`src/rtl/sram_trng_readback.sv`:
```
// Streams a block of SRAM-TRNG bytes from the single-port RAM to the microprocessor
// over an 8-bit bus using a four-phase valid/ack handshake.
module sram_trng_readback #(
   parameter int ADDR_W = 10,
   parameter int DATA_W = 8
) (
   input  logic              clk,
   input  logic              rst,
   input  logic              start,
   input  logic [ADDR_W-1:0] base_addr,
   input  logic [ADDR_W:0]   len,
   output logic [ADDR_W-1:0] ram_addr,
   input  logic [DATA_W-1:0] ram_q,
   output logic [DATA_W-1:0] uproc_dout,
   output logic              uproc_valid,
   input  logic              uproc_ack,
   output logic              busy,
   output logic              done
);

   typedef enum logic [2:0] {
      IDLE    = 3'd0,
      RD_WAIT = 3'd1,
      RD_CAP  = 3'd2,
      PRESENT = 3'd3,
      RELEASE = 3'd4
   } state_t;

   state_t          state;
   logic [ADDR_W:0] remaining;
   logic            ack_p0;
   logic            ack_s;
   // Set once ack_s has been seen low while a byte is on the bus, so a stale
   // high ack left over from before the byte cannot consume it.
   logic            armed;

   always_ff @(posedge clk) begin
      if (rst) begin
         state       <= IDLE;
         ram_addr    <= '0;
         remaining   <= '0;
         uproc_dout  <= '0;
         uproc_valid <= 1'b0;
         busy        <= 1'b0;
         done        <= 1'b0;
         ack_p0      <= 1'b0;
         ack_s       <= 1'b0;
         armed       <= 1'b0;
      end else begin
         ack_p0 <= uproc_ack;
         ack_s  <= ack_p0;
         done   <= 1'b0;

         case (state)
            IDLE: begin
               if (start) begin
                  if (len == '0) begin
                     done <= 1'b1;
                  end else begin
                     ram_addr  <= base_addr;
                     remaining <= len;
                     busy      <= 1'b1;
                     state     <= RD_WAIT;
                  end
               end
            end

            RD_WAIT: state <= RD_CAP;

            RD_CAP: begin
               uproc_dout  <= ram_q;
               uproc_valid <= 1'b1;
               armed       <= ~ack_s;
               state       <= PRESENT;
            end

            PRESENT: begin
               if (!ack_s) begin
                  armed <= 1'b1;
               end else if (armed) begin
                  uproc_valid <= 1'b0;
                  remaining   <= remaining - 1'b1;
                  ram_addr    <= ram_addr + 1'b1;
                  state       <= RELEASE;
               end
            end

            RELEASE: begin
               if (!ack_s) begin
                  if (remaining != '0) begin
                     state <= RD_WAIT;
                  end else begin
                     busy  <= 1'b0;
                     done  <= 1'b1;
                     state <= IDLE;
                  end
               end
            end

            default: state <= IDLE;
         endcase
      end
   end

endmodule

```
`config.mk`:
```
export PLATFORM = ihp-sg13g2
export DESIGN_NAME = sram_trng_readback
export DESIGN_NICKNAME = d
export VERILOG_FILES = /design/src/rtl/sram_trng_readback.sv
export SDC_FILE = /design/constraint.sdc
export NUM_CORES = 1
export LEC_CHECK = 0
export BUFFER_PORTS_ARGS = -buffer_cell sg13g2_buf_2
export CAP_MARGIN = 10
export CORE_MARGIN = 22
export CORE_UTILIZATION = 45
export CTS_CLUSTER_SIZE = 6
export DETAILED_ROUTE_END_ITERATION = 10
export GPL_ROUTABILITY_DRIVEN = 0
export PLACE_DENSITY = 0.71
export SYNTH_ARGS = -nofsm -noshare
export SYNTH_HDL_FRONTEND = slang
export SYNTH_SLANG_ARGS = --single-unit
```
`constraint.sdc`:
```
create_clock -name clk -period 1.67 [get_ports clk]
set_input_delay 0.167 -clock clk [delete_from_list [all_inputs] [get_ports clk]]
set_output_delay 0.167 -clock clk [all_outputs]
set_load 0.05 [all_outputs]
```
`ihp-sg13g2_excerpts/config.mk`:
```
# From ihp-sg13g2/config.mk (excerpt)
# The design's config.mk overrides what is set with ?=.
export DONT_USE_CELLS += \
sg13g2_lgcp_1 \
sg13g2_sighold \
sg13g2_slgcp_1 \
sg13g2_dfrbp_2
export IO_PLACER_V ?= Metal2
export IO_PLACER_H ?= Metal3
export MIN_ROUTING_LAYER    ?= Metal2
export MAX_ROUTING_LAYER    ?= Metal5
```
`ihp-sg13g2_excerpts/tech.lef`:
```
# From ihp-sg13g2/lef/sg13g2_tech.lef (excerpt)
LAYER Metal1
  TYPE ROUTING ;
  DIRECTION HORIZONTAL ;
  PITCH 0.42 ;
  WIDTH 0.16 ;
END Metal1
LAYER Metal2
  TYPE ROUTING ;
  DIRECTION VERTICAL ;
  PITCH 0.48 ;
  WIDTH 0.20 ;
END Metal2
LAYER Metal3
  TYPE ROUTING ;
  DIRECTION HORIZONTAL ;
  PITCH 0.42 ;
  WIDTH 0.20 ;
END Metal3
LAYER Metal4
  TYPE ROUTING ;
  DIRECTION VERTICAL ;
  PITCH 0.48 ;
  WIDTH 0.20 ;
END Metal4
LAYER Metal5
  TYPE ROUTING ;
  DIRECTION HORIZONTAL ;
  PITCH 0.42 ;
  WIDTH 0.20 ;
END Metal5
# From ihp-sg13g2/lef/sg13g2_stdcell.lef (excerpt)
SITE CoreSite
  CLASS CORE ;
  SIZE 0.48 BY 3.78 ;
END CoreSite
```
`ihp-sg13g2_excerpts/setRC.tcl`:
```
# From ihp-sg13g2/setRC.tcl (excerpt)
# Resistance in kohm and capacitance in pF, per um of wire. Final timing uses extracted values instead.
set_layer_rc -layer Metal2 -resistance 2.53519E-03 -capacitance 1.69121E-04
set_layer_rc -layer Metal3 -resistance 1.54329E-03 -capacitance 1.82832E-04
set_layer_rc -layer Metal4 -resistance 6.31424E-04 -capacitance 1.66454E-04
set_layer_rc -layer Metal5 -resistance 6.84051E-04 -capacitance 8.57431E-05
set_wire_rc -signal -resistance 2.07259E-03 -capacitance 1.73072E-04
set_wire_rc -clock -resistance 2.48603E-03 -capacitance 1.44812E-04
```
`ihp-sg13g2_excerpts/cells.lib`:
```
/* Excerpt of the cell library that the flow read, with its values unchanged. Cells: for some kinds
   of gate, the type with the most total area after synthesis (run 1). Some cells of the worst setup
   path after layout (run 1) are included. Delay tables are given for some arcs of that path, cut to
   the rows and columns near its slews and loads. Of an arc's conditions, only those that set its
   delay on the path are kept. Other cells, attributes and tables are omitted. */
/* ihp-sg13g2/lib/sg13g2_stdcell_typ_1p20V_25C.lib */
library (sg13g2_stdcell_typ_1p20V_25C) {
  delay_model : table_lookup;
  capacitive_load_unit (1,pf);
  leakage_power_unit : "1pW";
  time_unit : "1ns";
  voltage_unit : "1V";
  nom_temperature : 25;
  nom_voltage : 1.2;
  operating_conditions (sg13g2_stdcell_typ_1p20V_25C) {
    process : 1;
    temperature : 25;
    voltage : 1.2;
  }
  lu_table_template (TIMING_DELAY_7x7ds1) {
    variable_1 : input_net_transition;
    variable_2 : total_output_net_capacitance;
  }
  cell (sg13g2_a21o_1) {
    area : 12.7008;
    pin (X) {
      direction : "output";
      function : "((A1*A2)+B1)";
      timing () {
        related_pin : "B1";
        timing_sense : positive_unate;
        timing_type : combinational;
        when : "(A1 * !A2)";
        cell_rise (TIMING_DELAY_7x7ds1) {
          index_1 ("0.0966, 0.174");
          index_2 ("0.0234, 0.039");
          values ( \
            "0.154797, 0.198204", \
            "0.178382, 0.221807" \
          );
        }
      }
    }
    pin (A1) {
      direction : "input";
      capacitance : 0.00271758;
    }
    pin (A2) {
      direction : "input";
      capacitance : 0.00280734;
    }
    pin (B1) {
      direction : "input";
      capacitance : 0.00263163;
    }
  }
  cell (sg13g2_a21oi_1) {
    area : 9.072;
    cell_leakage_power : 114.477;
    pin (Y) {
      direction : "output";
      function : "!((A1*A2)+B1)";
    }
    pin (A1) {
      direction : "input";
      capacitance : 0.00301392;
    }
    pin (A2) {
      direction : "input";
      capacitance : 0.00304949;
    }
    pin (B1) {
      direction : "input";
      capacitance : 0.00287829;
    }
  }
  cell (sg13g2_buf_1) {
    area : 7.2576;
    pin (X) {
      direction : "output";
      function : "A";
      timing () {
        related_pin : "A";
        timing_sense : positive_unate;
        timing_type : combinational;
        cell_fall (TIMING_DELAY_7x7ds1) {
          index_1 ("0.0186, 0.0966, 0.174");
          index_2 ("0.0234, 0.039, 0.0648");
          values ( \
            "0.107891, 0.142774, 0.200168", \
            "0.142136, 0.177085, 0.234525", \
            "0.163464, 0.198522, 0.256115" \
          );
        }
      }
    }
    pin (A) {
      direction : "input";
      capacitance : 0.00226339;
    }
  }
  cell (sg13g2_dfrbpq_1) {
    area : 48.9888;
    cell_leakage_power : 510.516;
    pin (Q) {
      direction : "output";
      function : "IQ";
      timing () {
        related_pin : "CLK";
        timing_sense : non_unate;
        timing_type : rising_edge;
        cell_fall (TIMING_DELAY_7x7ds1) {
          index_1 ("0.0186, 0.0966");
          index_2 ("0.001, 0.0234");
          values ( \
            "0.154285, 0.209118", \
            "0.191894, 0.246853" \
          );
        }
      }
    }
    pin (CLK) {
      direction : "input";
      capacitance : 0.00276968;
    }
    pin (D) {
      direction : "input";
      capacitance : 0.00141962;
    }
    pin (RESET_B) {
      direction : "input";
      capacitance : 0.00508666;
    }
    ff (IQ,IQN) {
      clear : "RESET_B'";
      clocked_on : "CLK";
      next_state : "D";
    }
  }
  cell (sg13g2_nand2_1) {
    area : 7.2576;
    cell_leakage_power : 81.2456;
    pin (Y) {
      direction : "output";
      function : "!(A*B)";
    }
    pin (A) {
      direction : "input";
      capacitance : 0.00288593;
    }
    pin (B) {
      direction : "input";
      capacitance : 0.00297812;
    }
  }
  cell (sg13g2_nand3b_1) {
    area : 12.7008;
    pin (Y) {
      direction : "output";
      function : "!(!A_N*B*C)";
      timing () {
        related_pin : "A_N";
        timing_sense : positive_unate;
        timing_type : combinational;
        cell_fall (TIMING_DELAY_7x7ds1) {
          index_1 ("0.0186, 0.0966, 0.174");
          index_2 ("0.001, 0.0234");
          values ( \
            "0.0761481, 0.214057", \
            "0.107709, 0.245637", \
            "0.127132, 0.265134" \
          );
        }
      }
    }
    pin (A_N) {
      direction : "input";
      capacitance : 0.00222256;
    }
    pin (B) {
      direction : "input";
      capacitance : 0.00297309;
    }
    pin (C) {
      direction : "input";
      capacitance : 0.00298984;
    }
  }
  cell (sg13g2_nor2_1) {
    area : 7.2576;
    cell_leakage_power : 82.9235;
    pin (Y) {
      direction : "output";
      function : "!(A+B)";
      timing () {
        related_pin : "A";
        timing_sense : negative_unate;
        timing_type : combinational;
        cell_rise (TIMING_DELAY_7x7ds1) {
          index_1 ("0.0966, 0.174, 0.3294");
          index_2 ("0.001, 0.0234");
          values ( \
            "0.0656106, 0.20404", \
            "0.078468, 0.231196", \
            "0.0942048, 0.278964" \
          );
        }
      }
    }
    pin (A) {
      direction : "input";
      capacitance : 0.00304068;
    }
    pin (B) {
      direction : "input";
      capacitance : 0.00291906;
    }
  }
  cell (sg13g2_o21ai_1) {
    area : 9.072;
    cell_leakage_power : 126.64;
    pin (Y) {
      direction : "output";
      function : "!((A1+A2)*B1)";
    }
    pin (A1) {
      direction : "input";
      capacitance : 0.00337155;
    }
    pin (A2) {
      direction : "input";
      capacitance : 0.0033406;
    }
    pin (B1) {
      direction : "input";
      capacitance : 0.00320963;
    }
  }
}
```
Cells and area after synthesis (run 1), for the excerpt's cell types

Cells by type:

| cell                          | count | area of all instances (um2) |
|---|---|---|
| dfrbpq_1                      | 38    | 1,861.6 |
| a21oi_1                       | 39    | 353.8 |
| o21ai_1                       | 28    | 254.0 |
| nand2_1                       | 31    | 225.0 |
| nor2_1                        | 22    | 159.7 |
| a21o_1                        | 8     | 101.6 |
| buf_1                         | 14    | 101.6 |
| nand3b_1                      | 2     | 25.4 |
| types not in the excerpt (22) | 86    | 912.3 |
| all cells                     | 268   | 3,995.0 |

Cell delays on the worst setup path of the routed design (run 1)

Extracted parasitics: loads include the wires, and delays are computed at the effective capacitance, not at the whole load.

Path type: reg-to-reg
Clock arrival at the launching flip-flop: 0.2241 ns

Arcs:

| cell     | pins     | edge in and out | input wire delay (ns) | input slew (ns) | fanout | output load (pF) | arc delay (ns) | arrival at the output (ns) |
|---|---|---|---|---|---|---|---|---|
| dfrbpq_1 | CLK -> Q | rise -> fall    | 0.0000                | 0.0403          | 2      | 0.0103           | 0.1874         | 0.4116 |
| buf_1    | A -> X   | fall -> fall    | 0.0001                | 0.0402          | 8      | 0.0320           | 0.1364         | 0.5481 |
| nand3b_1 | A_N -> Y | fall -> fall    | 0.0001                | 0.1046          | 3      | 0.0106           | 0.1685         | 0.7167 |
| nor2_1   | A -> Y   | fall -> rise    | 0.0001                | 0.1212          | 2      | 0.0127           | 0.1442         | 0.8610 |
| a21o_1   | B1 -> X  | rise -> rise    | 0.0001                | 0.1276          | 6      | 0.0310           | 0.1852         | 1.0463 |
| buf_2    | A -> X   | rise -> rise    | 0.0002                | 0.1342          | 8      | 0.0388           | 0.1644         | 1.2109 |
| o21ai_1  | B1 -> Y  | rise -> fall    | 0.0003                | 0.0896          | 1      | 0.0051           | 0.0698         | 1.2810 |
| a221oi_1 | A2 -> Y  | fall -> rise    | 0.0000                | 0.0570          | 1      | 0.0039           | 0.1591         | 1.4401 |

Arrival: 1.4401 ns
Required time: 1.7544 ns
Slack: 0.3143 ns

==> results of run 1 <==
## per-stage QoR
stage	util	power [mW]	setup WS, ps	hold WS, ps	area [sq um]
5_1_grt	0.571	2.15	180	62.5	4880
4_1_cts	0.571	2.08	309	76.1	4880
2_1_floorplan	-	1.58	348	246	4260
6_report	0.571	2.06	314	88.0	4880
3_3_place_gp	0.555	1.66	351	248	4730
3_5_place_dp	0.555	1.66	328	248	4730
## area by class of cell
class / count / area [sq um]
Fill cell: 514 / 3660
Multi-Input combinational cell: 202 / 1900
Sequential cell: 38 / 1860
Timing Repair Buffer: 76 / 651
Tie cell: 38 / 276
Clock buffer: 9 / 131
Inverter: 8 / 43.5
Clock inverter: 2 / 10.9
## worst max-delay path: stages (launching register included)
cell and delay [ps]:
dfrbpq_1 190, buf_1 140, nand3b_1 170, nor2_1 140, a21o_1 190, buf_2 160
o21ai_1 70, a221oi_1 160
## routing by layer
metal   vias to the layer above  global-route usage
Metal4                        0                   0
Metal5                        -                   0
Metal1                     1138                   -
Metal2                      906               0.153
Metal3                       29              0.0901
## cells in the final DEF, fill, tap and decap left out
cell type   n
buf_2      55
a21oi_1    39
dfrbpq_1   38
tiehi      38
nand2_1    31
o21ai_1    28
nor2_1     22
buf_1      21
nor3_1     10
inv_1      10
and2_1      9
nor2b_1     9
buf_4       9
a21o_1      8
a22oi_1     8
or2_1       8
nand3_1     6
mux2_1      3
and4_1      3
nor4_1      3
nand3b_1    2
nor4_2      2
nand4_1     2
a221oi_1    2
nand2b_1    2
and3_1      2
or4_1       1
nor3_2      1
a21oi_2     1
## worst paths after layout
check | to | slack, ps | startpoint | cells after the start
hold reg to reg | ack_s | 260 | ack_p0 | 1
setup / recovery | remaining[0] | 310 | state[2] | 7
setup reg to reg | remaining[0] | 310 | state[2] | 7
hold / removal | ack_p0 | 90 | uproc_ack | 2
## cell families after synthesis
logic type	synth area share
AO/OA/AOI/OAI	0.210
buffers and inverters	0.0563
flip-flops	0.466
multiplexers	0.0136
other	0.00182
AND/OR/NAND/NOR	0.252
## sequential cells by signal, summed over array words and instances, names as in the netlist
name and count:
remaining 11, armed 1, ack_s 1, ram_addr 10, busy 1, uproc_valid 1
uproc_dout 8, ack_p0 1, state 3, done 1
## where the power goes
group / switching [mW] / internal [mW] / total (mW)
registers: 0.0359 / 1.31 / 1.34
clock network: 0.209 / 0.201 / 0.411
logic: 0.194 / 0.113 / 0.307
==> results_dict.tcl, run 1 <==
set metrics [dict create \
    outcome "complete, no violations" \
    ys_ff_latch 38 \
    slew_headroom 0.831 \
    yosysSeqAreaShare 0.466 \
    firstDrtPassIters 4 \
    core_area_sq_um 8530 \
    p_per_area_nw_per_um2 423 \
    total_leakage_power_nw 244 \
    critPathLaunchType "flip-flop" \
    setup_tns_ps 0 \
    dieArea_sq_um 19100 \
    synth_top_area_frac 0.466 \
    critPathKind "reg -> reg" \
    ios 54 \
    wl_metal2_microns 4380 \
    netlist-cell-type-count 30 \
    drv_fanout 0 \
    port_buffers 53 \
    drc 0 \
    yosysMostFrequentCell "a21oi_1" \
    finClkSkew_ps 4.44 \
    syn_avg_cell_area_sq_um 14.9 \
    final_nets 406 \
    post-synth-top-area-cell "dfrbpq_1" \
    final.min_clock_period_ps 1360 \
    insertion_delay_ps 230 \
    cts_sinks 38 \
    finalMaxSlewViolations 0 \
    ctsResizeCount 0 \
    num_antenna_cells 0 \
    setup_violations 0 \
    hpwl_microns 6360 \
    wire_per_inst_microns 21.3 \
    htreeDepth 3 \
    cts_buffers 9 \
    hp-class "in -> reg" \
    syn_area_sq_um 4000 \
    dp.cells 362 \
    critPathCaptureType "flip-flop" \
    antenna_found_initial 0 \
    overflow 0 \
    crit_arrival_ps 1440 \
    grt_max_degree 9 \
    cts_hold_buf 0 \
    postCtsSetupBuffers 0 \
    via_per_inst 5.56 \
    layout-drive-gt1-share 0.182 \
    crit_required_ps 1750 \
    critPathMaxFanout 8 \
    die_w_microns 138 \
    synth_commonest_cells "39 x a21oi_1, 38 x dfrbpq_1, 31 x nand2_1" \
    routed_wl_microns 7960 \
    globalRouteTotalUtil 0.0589 \
    synth_ff_type "dfrbpq_1" \
    cap_viol_max_count 0 \
    fp.dieH_microns 138 \
    timing.final.crit_share 0.812 \
    yosys_warnings 1 \
    initial_core_util 0.468 \
    dr_wl_metal4_microns 92 \
    area_growth_pct 22.0 \
    stdcell_count 373 \
    worst_pin_slew_ps 424 \
    drt-initial-drc-count 117 \
    first_global_vias 2054 \
    cts.clk_slew.worst_paths_ps 40 \
    vias 2073 \
    tap-cell-count 0 \
    hold_violations 0 \
    cts_root_buffer "buf_4" \
    cts_tree "built" \
    cts_buffer_depth 2 \
    ant_nets 0 \
    synthTopCellsByArea "dfrbpq_1 47%, a21oi_1 8.9%, o21ai_1 6.4%" \
    rsz0062_at_grt "false" \
    metal3_length_microns 3490 \
    peakVddDrop_mv 2.93 \
    top_layer "Metal4" \
    postSynthCellCount 268 \
    num_rows 24 \
    fmax_mhz 738 \
    grt_pass1_wl_microns 12700 \
]
(Power assumes the default switching activity.)
==> run 2: changes to the inputs <==
- clock period: 1.67 -> 1.4 ns (I/O delays scaled with it)
==> run 2 against run 1 <==
  * Total power rose by 20%
  * Clock power rose by 19%
  * Sequential cell count did not move
  * Combinational power rose by 21%
  * Register-to-register slack got worse by 150 ps
  * Final cell count rose by 1.3%
  * Routed wire length rose by 1.2%
  * Fmax rose by 10%
  * Die area did not move
  * Via count fell by 0.82%
  * Largest power group unchanged
==> results_dict.tcl, run 2 (synthesized netlist as in run 1, its figures left out) <==
set metrics [dict create \
    num_rows 24 \
    critPathMaxFanout 8 \
    cts_root_buffer "buf_4" \
    p_per_area_nw_per_um2 501 \
    largest_reg_flops 11 \
    drc 0 \
    setup_tns_ps 0 \
    total_leakage_power_nw 243 \
    cts_buffers 9 \
    clock_power_share 0.198 \
    cap_viol_max_count 0 \
    drv_fanout 0 \
    layout_common_cells "57 x buf_2, 39 x a21oi_1, 38 x tiehi" \
    die_w_microns 138 \
    num_antenna_cells 0 \
    outcome "complete, no violations" \
    ios 54 \
    routed_wl_microns 8060 \
    metal3_length_microns 3520 \
    core_area_sq_um 8530 \
    grt_pass1_wl_microns 13300 \
    layout-drive-gt1-share 0.188 \
    rsz0062_at_grt "false" \
    crit_arrival_ps 1340 \
    cts_tree "built" \
    dr_wl_metal4_microns 89 \
    p_int_mw 1.94 \
    cts_sinks 38 \
    setup_violations 0 \
    wire_per_inst_microns 21.3 \
    switching_share 0.213 \
    via_per_inst 5.44 \
    layout_commonest_cell "buf_2" \
    crit_required_ps 1500 \
    combPwrFrac 0.151 \
    critPathLaunchType "flip-flop" \
    worst_pin_slew_ps 307 \
    holdWs_ps 66.2 \
    hp-class "in -> reg" \
    critPathCaptureType "flip-flop" \
    fmax_mhz 811 \
    insertion_delay_ps 230 \
    fp.dieH_microns 138 \
    finClkSkew_ps 6.12 \
    globalRouteTotalUtil 0.0618 \
    peakVddDrop_mv 6.66 \
    power_frac_seq 0.651 \
    ant_nets 0 \
    wl_metal2_microns 4450 \
    final_nets 411 \
    vias 2056 \
    firstDrtPassIters 4 \
    finalMaxSlewViolations 0 \
    critPathKind "reg -> reg" \
    slew_headroom 0.878 \
    htreeDepth 3 \
    first_global_vias 2235 \
    largestRegisters "remaining (11), ram_addr (10), uproc_dout (8)" \
    grt_max_degree 9 \
    finalWorstSetupSlack_ps 167 \
    dieArea_sq_um 19100 \
    cts.clk_slew.worst_paths_ps 40 \
    hold_violations 0 \
    hpwl_microns 6470 \
    overflow 0 \
    port_buffers 53 \
    cts_buffer_depth 2 \
    largest-register "remaining" \
    final.min_clock_period_ps 1230 \
    final_core_util 0.576 \
    antenna_found_initial 0 \
    power.switching_mw 0.524 \
    dp_slack_ps 123 \
    cts_hold_buf 0 \
    timing.final.crit_share 0.880 \
    drt-initial-drc-count 82 \
    tap-cell-count 0 \
    area_growth_pct 23.1 \
    initial_core_util 0.468 \
]
==> run 2: cell count changes in the layout (fill, tap and decap cells not counted) <==
| cell | before | now |
|---|---|---|
| dfrbpq_2 | 0 | 1 |
| buf_2 | 55 | 57 |
| dfrbpq_1 | 38 | 37 |
| buf_1 | 21 | 24 |
==> run 2: power by group through the flow <==
stage	Sequential (mW)	Clock, mW	Combinational, mW
2_1_floorplan	1.67	0	0.207
3_3_place_gp	1.62	0	0.368
3_5_place_dp	1.62	0	0.372
4_1_cts	1.60	0.513	0.373
5_1_grt	1.61	0.558	0.414
6_report	1.60	0.488	0.372
==> run 2: worst max-delay path: stages, from the launching register on <==
cell and delay, ps:
dfrbpq_2 220, nor3_2 120, nand4_1 200, a21oi_2 180, buf_1 190, o21ai_1 110, a21oi_1 80
==> run 2: path summary, 6_finish.rpt <==
path / start / end / slack [ps] / depth (start not counted)
max: state[0] / ram_addr[4] / 170 / 6
max reg2reg: state[0] / ram_addr[4] / 170 / 6
min: uproc_ack / ack_p0 / 70 / 2
min reg2reg: ack_p0 / ack_s / 260 / 1
==> run 2: per-stage QoR <==
step / power [mW] / std cells / area (sq um)
floorplan: 1.88 / 305 / 4260
global placement: 1.99 / 365 / 4760
detailed placement: 1.99 / 365 / 4760
CTS: 2.49 / 376 / 4900
global route: 2.58 / 378 / 4920
finish: 2.46 / 378 / 4920
==> run 2: per-layer routing <==
layer | up-vias | track usage | part of all wire
Metal1 | 1142 | - | -
Metal2 | 886 | 0.154 | 0.55
Metal3 | 28 | 0.0997 | 0.44
Metal4 | 0 | 0 | 0.011
Metal5 | - | 0 | 0
==> run 2: final cells by class <==
cell class,instances,area (sq um)
tie cells,38,276
fillers,502,3620
inverters,8,43.5
clock inverters,2,10.9
repair buffers,81,691
multi-input cells,202,1900
flip-flops and latches,38,1860
clock buffers,9,131
==> run 2: timing repair <==
item / 4_1_cts / 5_1_grt
endpoints found under the setup margin: 0 / 2
resized for setup: 0 / 1
setup buffers: 0 / 2
==> run 3: changes to the inputs <==
- ABC_AREA: unset -> 1
==> run 3 against run 2 <==
  * Routed wire length shrank 5.5%
  * Global-route usage shrank 0.30 points
  * Combinational power grew 140%
  * Sequential cell count is the same
==> results_dict.tcl, run 3 <==
set metrics [dict create \
    outcome "complete, no violations" \
    area_growth_pct 24.8 \
    cts_tree "built" \
    synth_top_area_frac 0.482 \
    cts.clk_slew.worst_paths_ps 40 \
    peakVddDrop_mv 5.63 \
    initial_core_util 0.462 \
    layout_common_cells "55 x buf_2, 43 x inv_1, 42 x nand2_1" \
    use_metal4 0 \
    cpMaxStageDelayCell "dfrbpq_1" \
    layout-drive-gt1-share 0.200 \
    cts_root_buffer "buf_4" \
    postSynthCellCount 275 \
    cap_viol_max_count 0 \
    largest_reg_flops 11 \
    fp.dieH_microns 137 \
    dp.cells 373 \
    holdWs_ps 60.5 \
    num_antenna_cells 0 \
    total_leakage_power_nw 237 \
    path_delay_family "simple AND/OR/NAND/NOR gates" \
    syn_area_sq_um 3860 \
    critPathMaxFanout 8 \
    crit_arrival_ps 1390 \
    largest-register "remaining" \
    worstPathCellList "inv_1, nand2_1, inv_1, nand2b_1, nand2_1, nor2_2, buf_1, buf_1, o21ai_1, a221oi_1" \
    finClkSkew_ps 3.21 \
    critPathCaptureType "flip-flop" \
    worst_pin_slew_ps 216 \
    routed_wl_microns 7610 \
    overflow 0 \
    final_nets 423 \
    vias 2000 \
    ant_nets 0 \
    setup_tns_ps 0 \
    drc 0 \
    hold_violations 0 \
    firstDrtPassIters 6 \
    setup_violations 0 \
    port_buffers 53 \
    slew_headroom 0.914 \
    first_global_vias 2015 \
    synth_commonest_cells "42 x inv_1, 42 x nand2_1, 39 x a21oi_1" \
    critPathMaxStageDelay_ps 210 \
    ys_ff_latch 38 \
    globalRouteTotalUtil 0.0587 \
    metal3_usage 0.0890 \
    drt-initial-drc-count 108 \
    via_per_inst 5.13 \
    total_power_mw 3.21 \
    hpwl_microns 6040 \
    yosys_warnings 1 \
    critPathLaunchType "flip-flop" \
    layout_commonest_cell "buf_2" \
    netlist-cell-type-count 26 \
    stdcell_count 390 \
    synthTopCellsByArea "dfrbpq_1 48%, a21oi_1 9.2%, o21ai_1 8.2%" \
    final.min_clock_period_ps 1300 \
    cts_sinks 38 \
    ios 54 \
    critPathKind "reg -> reg" \
    core_area_sq_um 8360 \
    drv_fanout 0 \
    path_buf_inv 4 \
    cts_buffer_depth 2 \
    grt_max_degree 9 \
    finalMaxSlewViolations 0 \
    dieArea_sq_um 18700 \
    synth_ff_type "dfrbpq_1" \
    grt_pass1_wl_microns 11800 \
    fmax_mhz 767 \
    tap-cell-count 0 \
    grtUsagemetal2 0.154 \
    post-synth-top-area-cell "dfrbpq_1" \
    yosysSeqAreaShare 0.482 \
    p_per_area_nw_per_um2 665 \
    top_usage_layer "Metal2" \
    htreeDepth 3 \
    insertion_delay_ps 230 \
    die_w_microns 137 \
    crit_required_ps 1490 \
    antenna_found_initial 0 \
    hp-class "in -> reg" \
    syn_avg_cell_area_sq_um 14.1 \
    largestRegisters "remaining (11), ram_addr (10), uproc_dout (8)" \
    num_rows 24 \
    cts_buffers 9 \
    timing.final.crit_share 0.932 \
    wire_per_inst_microns 19.5 \
]
[run 3: cell types whose count changed after synthesis, sizes merged, moves of 8 or more]
cell,delta
a22oi,-8
and2,-9
inv,+35
nand2,+14
or2,-8
[run 3: what timing repair did]
item / CTS / global route
hold buffers: 0 / 0
setup endpoints to repair: 0 / 5
resized for setup: 0 / 4
setup buffers: 0 / 6
[run 3: stage by stage]
stage / setup slack (ps) / utilization / instance area [sq um]
global placement: 138 / 0.554 / 4630
floorplan: 150 / - / 4130
CTS: 119 / 0.571 / 4770
finish: 95.7 / 0.577 / 4820
detailed placement: 139 / 0.554 / 4630
global route: -12.7 / 0.577 / 4820
[run 3: final timing paths]
kind         cells past startpoint  slack, ps          end       from
min                              2         60       ack_p0  uproc_ack
max reg2reg                     10        100  ram_addr[5]   state[2]
min reg2reg                      1        270        ack_s     ack_p0
max                             10        100  ram_addr[5]   state[2]
[run 3: kinds of logic after synthesis]
| family | share of synthesized area |
|---|---|
| other | 0.00188 |
| and+or+nand+nor | 0.223 |
| xor gates and xnor gates | 0.00376 |
| DFF | 0.482 |
| buffers and inverters | 0.0944 |
| AOI/OAI and AO/OA | 0.196 |
[run 3: layout make-up]
type	count	area, sq um
Clock buffer	9	131
Clock inverter	2	10.9
Fill cell	493	3540
Inverter	43	238
Multi-Input combinational cell	181	1630
Sequential cell	38	1860
Tie cell	38	276
Timing Repair Buffer	79	673
[run 3: metal layers]
layer,vias to the layer above,routed length [microns]
Metal5,-,38
Metal4,2,178
Metal3,34,3110
Metal2,843,4290
Metal1,1121,-
[run 3: power breakdown]
part           switching, mW  internal, mW
clock network          0.250         0.240
registers             0.0938          1.74
logic                  0.585         0.301
